## config.mk

```make
export PLATFORM = asap7
export DESIGN_NAME = spi_controller
export DESIGN_NICKNAME = d
export VERILOG_FILES = /design/src/rtl/spi_controller.sv
export SDC_FILE = /design/constraint.sdc
export NUM_CORES = 1
export LEC_CHECK = 0
export BUFFER_PORTS_ARGS = -buffer_cell BUFx2_ASAP7_75t_R
export CORE_AREA = 2 2 11.9 12.1
export CORNER = WC
export CTS_CLUSTER_DIAMETER = 50
export DETAILED_ROUTE_END_ITERATION = 16
export DIE_AREA = 0 0 13.9 14.1
export SLEW_MARGIN = 25
export SYNTH_ARGS = -nofsm -noshare
export SYNTH_HDL_FRONTEND = slang
export SYNTH_SLANG_ARGS = --single-unit
```

## constraint.sdc

```tcl
# times in ps, capacitances in fF
create_clock -name clk -period 830 [get_ports clk]
set_input_delay 166 -clock clk [delete_from_list [all_inputs] [get_ports clk]]
set_output_delay 166 -clock clk [all_outputs]
set_load 3 [all_outputs]
```

## src/rtl/spi_controller.sv

```systemverilog
`default_nettype none
// ============================================================================
//  Module      : spi_controller
//  Description : SPI mode-0 initiator that emits write-only 16-bit frames
//                {rw, addr[6:0], data[7:0]}, MSB first, on nCS/SCLK/COPI.
//                A frame is SETUP (CLK_DIV cycles, SCLK low, first bit on
//                COPI), SHIFT (16 SCLK periods of CLK_DIV high + CLK_DIV
//                low; the low half after the 16th fall doubles as CS hold),
//                then GAP (nCS high for 2*CLK_DIV cycles) and a done pulse.
//  Parameters  : CLK_DIV  clk cycles per SCLK half-period, legal 2..255
//  Ports       : clk, rst_n (async, active low)
//                start, rw, addr[6:0], data[7:0]   frame request/contents
//                abort                             only with SPI_CTRL_ABORT_EN
//                busy, done                        status
//                nCS_out, SCLK_out, COPI_out       SPI pins (all registered)
//  Options     : `define SPI_CTRL_ABORT_EN adds the abort input, which cuts a
//                frame in SETUP/SHIFT short and jumps straight to GAP.
//  Revision    : 1.0  initial release
// ============================================================================
module spi_controller #(
    parameter int CLK_DIV = 4
) (
    input  logic       clk,
    input  logic       rst_n,
    input  logic       start,
    input  logic       rw,
    input  logic [6:0] addr,
    input  logic [7:0] data,
`ifdef SPI_CTRL_ABORT_EN
    input  logic       abort,
`endif
    output logic       busy,
    output logic       done,
    output logic       nCS_out,
    output logic       SCLK_out,
    output logic       COPI_out
);

    typedef enum logic [1:0] {
        ST_IDLE  = 2'd0,
        ST_SETUP = 2'd1,
        ST_SHIFT = 2'd2,
        ST_GAP   = 2'd3
    } state_t;

    // Every phase (setup, each SCLK half, each gap half) is CLK_DIV cycles.
    localparam logic [7:0] c_reload = 8'(CLK_DIV - 1);

    state_t      r_state, w_state;
    logic [7:0]  r_cnt, w_cnt;
    logic [4:0]  r_bit_cnt, w_bit_cnt;
    logic [15:0] r_sr, w_sr;
    logic        r_busy, w_busy;
    logic        r_done, w_done;
    logic        r_ncs, w_ncs;
    logic        r_sclk, w_sclk;
    logic        r_copi, w_copi;
    logic        w_abort;

`ifdef SPI_CTRL_ABORT_EN
    assign w_abort = abort;
`else
    assign w_abort = 1'b0;
`endif

    always_ff @(posedge clk or negedge rst_n) begin
        if (!rst_n) begin
            r_state   <= ST_IDLE;
            r_cnt     <= 8'd0;
            r_bit_cnt <= 5'd0;
            r_sr      <= 16'd0;
            r_busy    <= 1'b0;
            r_done    <= 1'b0;
            r_ncs     <= 1'b1;
            r_sclk    <= 1'b0;
            r_copi    <= 1'b0;
        end else begin
            r_state   <= w_state;
            r_cnt     <= w_cnt;
            r_bit_cnt <= w_bit_cnt;
            r_sr      <= w_sr;
            r_busy    <= w_busy;
            r_done    <= w_done;
            r_ncs     <= w_ncs;
            r_sclk    <= w_sclk;
            r_copi    <= w_copi;
        end
    end

    always_comb begin
        w_state   = r_state;
        w_cnt     = r_cnt;
        w_bit_cnt = r_bit_cnt;
        w_sr      = r_sr;
        w_busy    = r_busy;
        w_done    = 1'b0;
        w_ncs     = r_ncs;
        w_sclk    = r_sclk;
        w_copi    = r_copi;

        case (r_state)
            ST_IDLE: begin
                // Start wins over abort here: abort is only looked at later.
                if (start) begin
                    w_sr      = {rw, addr, data};
                    w_state   = ST_SETUP;
                    w_cnt     = c_reload;
                    w_bit_cnt = 5'd0;
                    w_busy    = 1'b1;
                    w_ncs     = 1'b0;
                    w_sclk    = 1'b0;
                    w_copi    = rw;
                end
            end

            ST_SETUP: begin
                if (w_abort) begin
                    w_state   = ST_GAP;
                    w_cnt     = c_reload;
                    w_bit_cnt = 5'd0;
                    w_ncs     = 1'b1;
                    w_sclk    = 1'b0;
                    w_copi    = 1'b0;
                end else if (r_cnt != 8'd0) begin
                    w_cnt = r_cnt - 8'd1;
                end else begin
                    w_state = ST_SHIFT;
                    w_sclk  = 1'b1;
                    w_cnt   = c_reload;
                end
            end

            ST_SHIFT: begin
                if (w_abort) begin
                    w_state   = ST_GAP;
                    w_cnt     = c_reload;
                    w_bit_cnt = 5'd0;
                    w_ncs     = 1'b1;
                    w_sclk    = 1'b0;
                    w_copi    = 1'b0;
                end else if (r_cnt != 8'd0) begin
                    w_cnt = r_cnt - 8'd1;
                end else if (r_sclk) begin
                    // Falling edge: present the next bit. The register shifts
                    // in zeros, so after the 16th fall COPI drops to 0.
                    w_sclk    = 1'b0;
                    w_cnt     = c_reload;
                    w_bit_cnt = r_bit_cnt + 5'd1;
                    w_sr      = {r_sr[14:0], 1'b0};
                    w_copi    = r_sr[14];
                end else if (r_bit_cnt == 5'd16) begin
                    // Low half after the last fall was the CS hold time.
                    w_state   = ST_GAP;
                    w_cnt     = c_reload;
                    w_bit_cnt = 5'd0;
                    w_ncs     = 1'b1;
                end else begin
                    w_sclk = 1'b1;
                    w_cnt  = c_reload;
                end
            end

            ST_GAP: begin
                // Two CLK_DIV halves; bit_cnt[0] tracks which half we are in
                // so the 8-bit counter never needs to hold 2*CLK_DIV-1.
                if (r_cnt != 8'd0) begin
                    w_cnt = r_cnt - 8'd1;
                end else if (!r_bit_cnt[0]) begin
                    w_bit_cnt = 5'd1;
                    w_cnt     = c_reload;
                end else begin
                    w_state   = ST_IDLE;
                    w_bit_cnt = 5'd0;
                    w_busy    = 1'b0;
                    w_done    = 1'b1;
                end
            end

            default: begin
                w_state = ST_IDLE;
            end
        endcase
    end

    assign busy     = r_busy;
    assign done     = r_done;
    assign nCS_out  = r_ncs;
    assign SCLK_out = r_sclk;
    assign COPI_out = r_copi;

endmodule
`default_nettype wire

```

==> impl_metrics.csv, run 1 <==
group,metric,value,unit
run_status,status,"finished, final reports clean",
sta,finalCriticalPeriod,488,ps
floorplanning,num_rows,36,
synth,synth_top_area_share,46.6,%
layout,drive_gt1_share,31.2,%
layout,area_growth,19.0,%
route,m4WireLength,27,µm
floorplanning,die_area,196,µm²
route,drtPass1Iterations,2,
clock_network,clock_latency,79,ps
clock_network,root_buffer,"BUFx2",
critical_path,r2r-start,"r_state[1]",
clock_network,cts_max_level,2,
layout,layout_common_cells,"DFFASRHQNx1, TIEHIx1, BUFx2",
critical_path,worstPathArrival,540,ps
sta,hold_violations,0,
floorplanning,initial_core_util,29.8,%
synth,synth.area.top_cells,"DFFASRHQNx1, AOI21x1, OA211x2",
layout,multi_input_area,13.2,µm²
route,drtIter0Drc,77,
critical_path,required,883,ps
route,wl_m3,249,µm
critical_path,r2r_slack,342,ps
sta,finalSetupViolCount,0,
power,p_sw_share,41.0,%
layout,fillers,463,
global_routing,grt_start_max_net_pins,31,
synth,netlist_area,28.5,µm²
global_routing,overflow,0,
critical_path,critPathMaxFanout,13,
power,ir_worst_vdd,0.00150,V
job,cap_violations,0,
route,via_count,1927,
critical_path,endpoint_kind,"flop",
route,m2Wirelength,212,µm
synth,yosysUniqueCellTypes,31,
layout,register_area,13.3,µm²
synth,yosysWarnings,1,
clock_network,clock-sinks,35,
global_routing,grt_pass1_wl,859,µm
power,power.leakage,302,nW
layout,n_antenna_cell,0,
power,p_int,0.000113,W
worst_hold_path,hp-start,"r_sr[1]",
route,drc,0,
sta,timing.fmax,2050,MHz
sta,setup_tns,0,ps
worst_hold_path,hp-class,"flop to flop",
clock_network,hold_buffers,0,
floorplanning,die_h,14.1,µm
route,wirelength,518,µm
synth,syn_inst,192,
route,wl_per_cell,1.61,µm
route,ant_nets,0,
clock_network,cts_tree,"built",
place,gpl.final_weighted_congestion,0.568,
critical_path,worstSetupStartpoint,"r_state[1]",
sta,fin_worst_hold_slack,79.9,ps
power,seqPwrFrac,39.5,%
sta,drv_slew,0,
sta,post-route-period-util,58.8,%
sta,rsz0062_at_grt,"no",
clock_network,cts_buffer_depth,2,
synth,synth_area_per_cell,0.148,µm²
route,avgViaCountPerCell,5.98,
floorplanning,core,95.5,µm²
clock_network,cts-resized-gates,0,
power,combPwrFrac,47.2,%
synth,synth_seq_area_share,46.6,%
floorplanning,die_w,13.9,µm
synth,ys_ff_latch,35,
sta,worstMarginPinSlew,192,ps
power,power.switching,0.0000786,W
sta,finClkSkew,10.2,ps
power,p_clk_share,13.3,%
floorplanning,ios,24,
global_routing,track_usage,3.34,%
sta,relSlewSlack,39.8,%
place,hpwl,392,µm
clock_network,cts.clk_slew.worst_paths,56,ps
clock_network,cts_setup_buffers,0,
clock_network,tritoncts.num_buffers,5,
layout,finalNetCount,268,
synth,yosysTopAreaCell,"DFFASRHQNx1",
place,place_area,33.1,µm²
layout,final_area,33.9,µm²
place,port_buffers,23,
power,powerDensity,5650,mW/mm²
critical_path,crit_type,"flop to flop",
critical_path,cp-start-kind,"flop",
global_routing,grt_pass1_vias,1775,
## power groups by stage
stage | Clock (W) | Sequential [W] | Combinational (W)
6_report | 0.0000255 | 0.0000756 | 0.0000904
5_1_grt | 0.0000273 | 0.0000770 | 0.0000963
4_1_cts | 0.0000261 | 0.0000756 | 0.0000909
3_5_place_dp | 0 | 0.0000767 | 0.0000906
3_3_place_gp | 0 | 0.0000765 | 0.0000884
2_1_floorplan | 0 | 0.0000710 | 0.0000876
## cell type report
type	instances	area share, %
multi-input cells	127	39.1
well taps	72	6.19
clock inverters	1	0.215
flip-flops and latches	35	39.1
tie cells	35	4.52
inverters	18	2.54
repair buffers	27	6.15
clock buffers	7	2.19
## sequential cells by signal (all words and copies together), names as in the netlist
signal / flops
COPI_out: 1
SCLK_out: 1
busy: 1
done: 1
nCS_out: 1
r_bit_cnt: 5
r_cnt: 8
r_sr: 15
r_state: 2
## cell families after synthesis
kind of cell / synth area share (%)
XOR/XNOR: 0.563
other: 0.154
flip-flops: 46.6
buffers and inverters: 6.76
AND/OR/NAND/NOR: 19.4
AO/OA/AOI/OAI: 26.5
## cell usage after synthesis (all sizes together)
| cell type | count |
|---|---|
| AND2 | 5 |
| AND3 | 11 |
| AND4 | 4 |
| AND5 | 3 |
| AO21 | 15 |
| AO22 | 1 |
| AO32 | 1 |
| AOI21 | 21 |
| AOI22 | 1 |
| BUF | 11 |
| DFFASRHQN | 35 |
| INV | 18 |
| NAND2 | 21 |
| NAND3 | 1 |
| NOR2 | 5 |
| OA21 | 5 |
| OA211 | 17 |
| OA22 | 1 |
| OAI21 | 6 |
| OR2 | 3 |
| OR3 | 5 |
| TIEHI | 1 |
| XNOR2 | 1 |
## critical path: stages (launching register included)
cell         delay [ps]
DFFASRHQNx1         157
AND2x2               91
AO21x2               52
OA21x2               66
AND5x1               70
OR3x1                26
## worst paths after layout
path | depth (start not counted) | end
max | 5 | r_bit_cnt[2]
min in group asynchronous | 1 | r_bit_cnt[0]
max reg2reg | 5 | r_bit_cnt[2]
max in group asynchronous | 2 | r_cnt[0]
min | 1 | r_sr[1]
min reg2reg | 1 | r_sr[1]
## routing by layer
metal / share of wire, % / vias to the layer above / GRT usage, %
M5: 5.6 / 0 / 1.75
M2: 41 / 1076 / 7.48
M7: 0 / - / 0
M1: - / 748 / -
M6: 0 / 0 / 0
M4: 5.2 / 27 / 0.921
M3: 48 / 76 / 6.22
## through the flow
step | total power [W] | util [%] | instances | setup WS (ps)
finish | 0.000191 | 35.5 | 322 | 342
floorplan | 0.000159 | - | 226 | 417
global route | 0.000201 | 35.5 | 322 | 326
global placement | 0.000165 | 34.4 | 312 | 355
CTS | 0.000193 | 35.5 | 322 | 342
detailed placement | 0.000167 | 34.6 | 314 | 351
No activity file was read; power rests on OpenSTA's default activity.
==> run 2, diff against run 1 <==
- clock period: 830 -> 505 ps (I/O delays scaled with it)
==> impl_metrics.csv, run 2 (synthesis gave the netlist of run 1 again) <==
group,metric,value,unit
run_status,status,"finished, final reports clean",
global_routing,track_usage,3.30,%
layout,drive_gt1_share,31.7,%
critical_path,critPathMaxFanout,30,
layout,area_growth,19.3,%
layout,top_regs,"r_sr: 15 flops, r_cnt: 8 flops, r_bit_cnt: 5 flops",
route,ant_nets,0,
critical_path,worstPathArrival,490,ps
critical_path,slowest_delay,134,ps
layout,multi_input_area,13.2,µm²
route,via_count,1925,
layout,register_area,13.3,µm²
floorplanning,die_area,196,µm²
critical_path,cp-start-kind,"flop",
critical_path,path_common_cell,"NAND2x1",
sta,finalCriticalPeriod,445,ps
power,power.leakage,302,nW
clock_network,tritoncts.num_buffers,5,
clock_network,cts_max_level,2,
sta,setup_tns,0,ps
place,gpl.final_weighted_congestion,0.543,
critical_path,rr_worst_depth,6,
floorplanning,num_rows,36,
route,drc,0,
clock_network,cts_buffer_depth,2,
global_routing,overflow,0,
worst_hold_path,hp-class,"input pin to asynchronous set/reset pin",
sta,post-route-period-util,88.1,%
sta,finalSetupViolCount,0,
clock_network,hold_buffers,0,
clock_network,clock-sinks,35,
critical_path,cp_cell_sequence,"BUFx2, NAND2x1, BUFx3, NAND2x1, OA211x2, AOI21x1",
layout,layout_common_cells,"DFFASRHQNx1, TIEHIx1, BUFx2",
floorplanning,die_h,14.1,µm
sta,rsz0062_at_grt,"no",
route,drtPass1Iterations,2,
route,wl_per_cell,1.61,µm
layout,largest_register_ffs,15,
clock_network,cts_setup_buffers,0,
floorplanning,core,95.5,µm²
global_routing,grt_pass1_vias,1778,
floorplanning,die_w,13.9,µm
route,avgViaCountPerCell,5.94,
sta,finClkSkew,7.12,ps
place,port_buffers,23,
layout,top_register,"r_sr",
sta,timing.fmax,2250,MHz
sta,worstMarginPinSlew,188,ps
power,powerDensity,9250,mW/mm²
sta,relSlewSlack,41.4,%
job,cap_violations,0,
layout,n_antenna_cell,0,
clock_network,root_buffer,"BUFx2",
critical_path,endpoint_kind,"flop",
clock_network,cts.clk_slew.worst_paths,48,ps
layout,finalNetCount,271,
clock_network,cts_tree,"built",
critical_path,required,549,ps
route,drtIter0Drc,61,
sta,drv_slew,0,
floorplanning,initial_core_util,29.8,%
clock_network,cts-resized-gates,0,
place,place_inst,317,
critical_path,crit_type,"flop to flop",
layout,fillers,459,
sta,hold_violations,0,
layout,final_cells,324,
global_routing,grt_start_max_net_pins,31,
clock_network,clock_latency,76,ps
floorplanning,ios,24,
route,wirelength,522,µm
place,hpwl,400,µm
global_routing,grt_pass1_wl,845,µm
power,ir_worst_vdd,0.00184,V
critical_path,slowest_stage,"DFFASRHQNx1",
==> run 2: changes by cell type in the layout (fill, tap and decap cells not counted), sizes merged <==
cell and delta:
BUF +3, INV -1
==> run 2: power breakdown <==
part           internal (W)  switching, W
Combinational     0.0000689     0.0000828
Sequential        0.0000966     0.0000256
Clock             0.0000196     0.0000204
Total              0.000185      0.000129
==> run 2: layout make-up <==
type / count / area share (%)
tie: 35 / 4.51
tap: 72 / 6.18
inverter: 18 / 2.53
multi-input combinational: 127 / 39.0
clock buffer: 7 / 2.19
timing repair buffer: 30 / 6.53
sequential: 35 / 39.1
==> run 2: metrics by stage <==
| stage | util [%] | instance area [µm²] | hold WS [ps] | total power [W] | setup slack [ps] |
|---|---|---|---|---|---|
| global route | 35.5 | 34.0 | 46.7 | 0.000328 | 46.4 |
| CTS | 35.5 | 34.0 | 49.9 | 0.000316 | 62.5 |
| global placement | 34.8 | 33.2 | 79.8 | 0.000276 | 69.0 |
| finish | 35.5 | 34.0 | 45.9 | 0.000314 | 59.8 |
| floorplan | - | 30.0 | 58.2 | 0.000260 | 91.9 |
| detailed placement | 34.8 | 33.2 | 81.7 | 0.000276 | 68.8 |
==> run 2: worst paths after layout <==
kind / from / end / slack, ps
worst max-delay path: r_state[0] / r_sr[14] / 60
worst min-delay path: rst_n / r_sr[13] / 46
worst max register to register: r_state[0] / r_sr[14] / 60
worst min register to register: r_sr[1] / r_sr[1] / 81
max in group asynchronous: rst_n / r_cnt[4] / 331
min in group clk: data[0] / r_sr[0] / 68
==> run 2: metal layers <==
| metal | GRT usage [%] | wire length, µm |
|---|---|---|
| M2 | 6.94 | 209 |
| M6 | 0 | 0 |
| M7 | 0 | 0 |
| M3 | 6.74 | 264 |
| M4 | 0.921 | 23 |
| M5 | 1.46 | 24 |
==> run 2: worst max-delay path: cells and delay by family, from the launching register on <==
| kind | cells | cell delay [ps] |
|---|---|---|
| AOI/OAI and AO/OA | 2 | 84 |
| buffers and inverters | 2 | 137 |
| DFF | 1 | 134 |
| and+or+nand+nor | 2 | 53 |
==> run 3, diff against run 2 <==
- clock period: 505 -> 490 ps (I/O delays scaled with it)
==> impl_metrics.csv, run 3 (synthesis gave the netlist of run 1 again) <==
group,metric,value,unit
floorplanning,ios,24,
floorplanning,core,95.5,µm²
critical_path,endpoint_kind,"flop",
floorplanning,initial_core_util,29.8,%
run_status,status,"finished, final reports clean",
route,drc,0,
power,powerDensity,9530,mW/mm²
worst_hold_path,hp-class,"input pin to asynchronous set/reset pin",
route,drtIter0Drc,94,
layout,top_register,"r_sr",
layout,area_growth,20.1,%
global_routing,overflow,0,
sta,worstMarginPinSlew,142,ps
sta,timing.fmax,2230,MHz
floorplanning,num_rows,36,
layout,top_regs,"r_sr: 15 flops, r_cnt: 8 flops, r_bit_cnt: 5 flops",
critical_path,worstPathArrival,497,ps
job,cap_violations,0,
clock_network,cts_buffer_depth,2,
layout,n_antenna_cell,0,
critical_path,crit_type,"flop to flop",
clock_network,cts_tree,"built",
place,port_buffers,23,
clock_network,hold_buffers,0,
route,wirelength,511,µm
route,drtPass1Iterations,2,
critical_path,required,539,ps
sta,relSlewSlack,55.6,%
route,ant_nets,0,
power,power.leakage,306,nW
route,avgViaCountPerCell,5.95,
sta,rsz0062_at_grt,"no",
layout,layout_common_cells,"DFFASRHQNx1, TIEHIx1, BUFx2",
clock_network,clock_latency,79,ps
critical_path,cp_cell_sequence,"INVx3, AND3x2, AO32x2, OA211x2, AOI21x1",
sta,post-route-period-util,91.4,%
clock_network,cts.clk_slew.worst_paths,49,ps
route,wl_per_cell,1.56,µm
sta,finalCriticalPeriod,448,ps
sta,drv_slew,0,
place,hpwl,398,µm
clock_network,cts_setup_buffers,0,
layout,drive_gt1_share,32.5,%
sta,finClkSkew,8.81,ps
clock_network,clock-sinks,35,
layout,fillers,471,
clock_network,tritoncts.num_buffers,5,
power,ir_worst_vdd,0.00228,V
sta,hold_violations,0,
layout,finalNetCount,273,
layout,fin_util,35.8,%
sta,finalSetupViolCount,0,
critical_path,critPathMaxFanout,16,
critical_path,crit_family,"compound AO/OA/AOI/OAI gates",
floorplanning,die_h,14.1,µm
critical_path,path_buf_inv,1,
clock_network,cts-resized-gates,0,
global_routing,grt_pass1_wl,842,µm
place,gpl.final_weighted_congestion,0.558,
floorplanning,die_area,196,µm²
clock_network,root_buffer,"BUFx2",
critical_path,slowest_delay,146,ps
clock_network,cts_max_level,2,
sta,setup_tns,0,ps
global_routing,track_usage,3.28,%
critical_path,rr_worst_depth,5,
global_routing,grt_start_max_net_pins,31,
critical_path,slowest_stage,"DFFASRHQNx1",
sta,fin_worst_hold_slack,30.6,ps
layout,largest_register_ffs,15,
global_routing,grt_pass1_vias,1754,
floorplanning,die_w,13.9,µm
critical_path,crit_cells,5,
critical_path,cp-start-kind,"flop",
critical_path,r2r_slack,42,ps
power,totalPowerFinal,0.000326,W
route,via_count,1946,
==> run 3: changes by cell type in the layout (fill, tap and decap cells not counted) <==
cell,delta
BUFx3,-1
BUFx5,+1
INVx3,+1
BUFx2,+2
==> run 3: final timing paths <==
kind	from	end
worst max-delay path	r_state[1]	r_sr[11]
worst min-delay path	rst_n	r_sr[10]
worst max register to register	r_state[1]	r_sr[11]
worst min register to register	r_sr[12]	r_sr[12]
max in group asynchronous	rst_n	r_sr[9]
min in group clk	data[0]	r_sr[0]
==> run 3: cell type report <==
cell class / instances / area [µm²] / area share, %
flip-flops and latches: 35 / 13.3 / 38.8
multi-input cells: 127 / 13.2 / 38.7
repair buffers: 32 / 2.39 / 6.99
well taps: 72 / 2.10 / 6.14
tie cells: 35 / 1.53 / 4.48
inverters: 18 / 0.860 / 2.51
clock buffers: 7 / 0.744 / 2.17
clock inverters: 1 / 0.0729 / 0.213
==> run 3: per-layer routing <==
layer | wire length (µm) | part of all wire [%] | vias to the layer above | GRT usage, %
M3 | 249 | 49 | 69 | 6.02
M1 | - | - | 758 | -
M5 | 28 | 5.5 | 0 | 1.81
M4 | 24 | 4.7 | 26 | 0.781
M7 | 0 | 0 | - | 0
M6 | 0 | 0 | 0 | 0
M2 | 208 | 41 | 1093 | 7.49
==> run 3: worst reg2reg max path: cells and delay by family (launching register included) <==
family / cells / stage delay [ps]
simple gates: 1 / 55
buf+inv: 1 / 36
flops: 1 / 146
compound gates: 3 / 183
==> run 3: power by group <==
part           switching [W]  internal, W
sequential         0.0000263    0.0000995
clock              0.0000220    0.0000209
combinational      0.0000847    0.0000724
total               0.000133     0.000193
==> run 3: per-stage QoR <==
step | instances | setup WS (ps) | cell area [µm²]
after floorplan | 226 | 76.9 | 30.0
after global placement | 319 | 56.5 | 33.4
after detailed placement | 319 | 51.1 | 33.4
after CTS | 327 | 44.7 | 34.2
after global routing | 327 | 29.6 | 34.2
final | 327 | 42.2 | 34.2
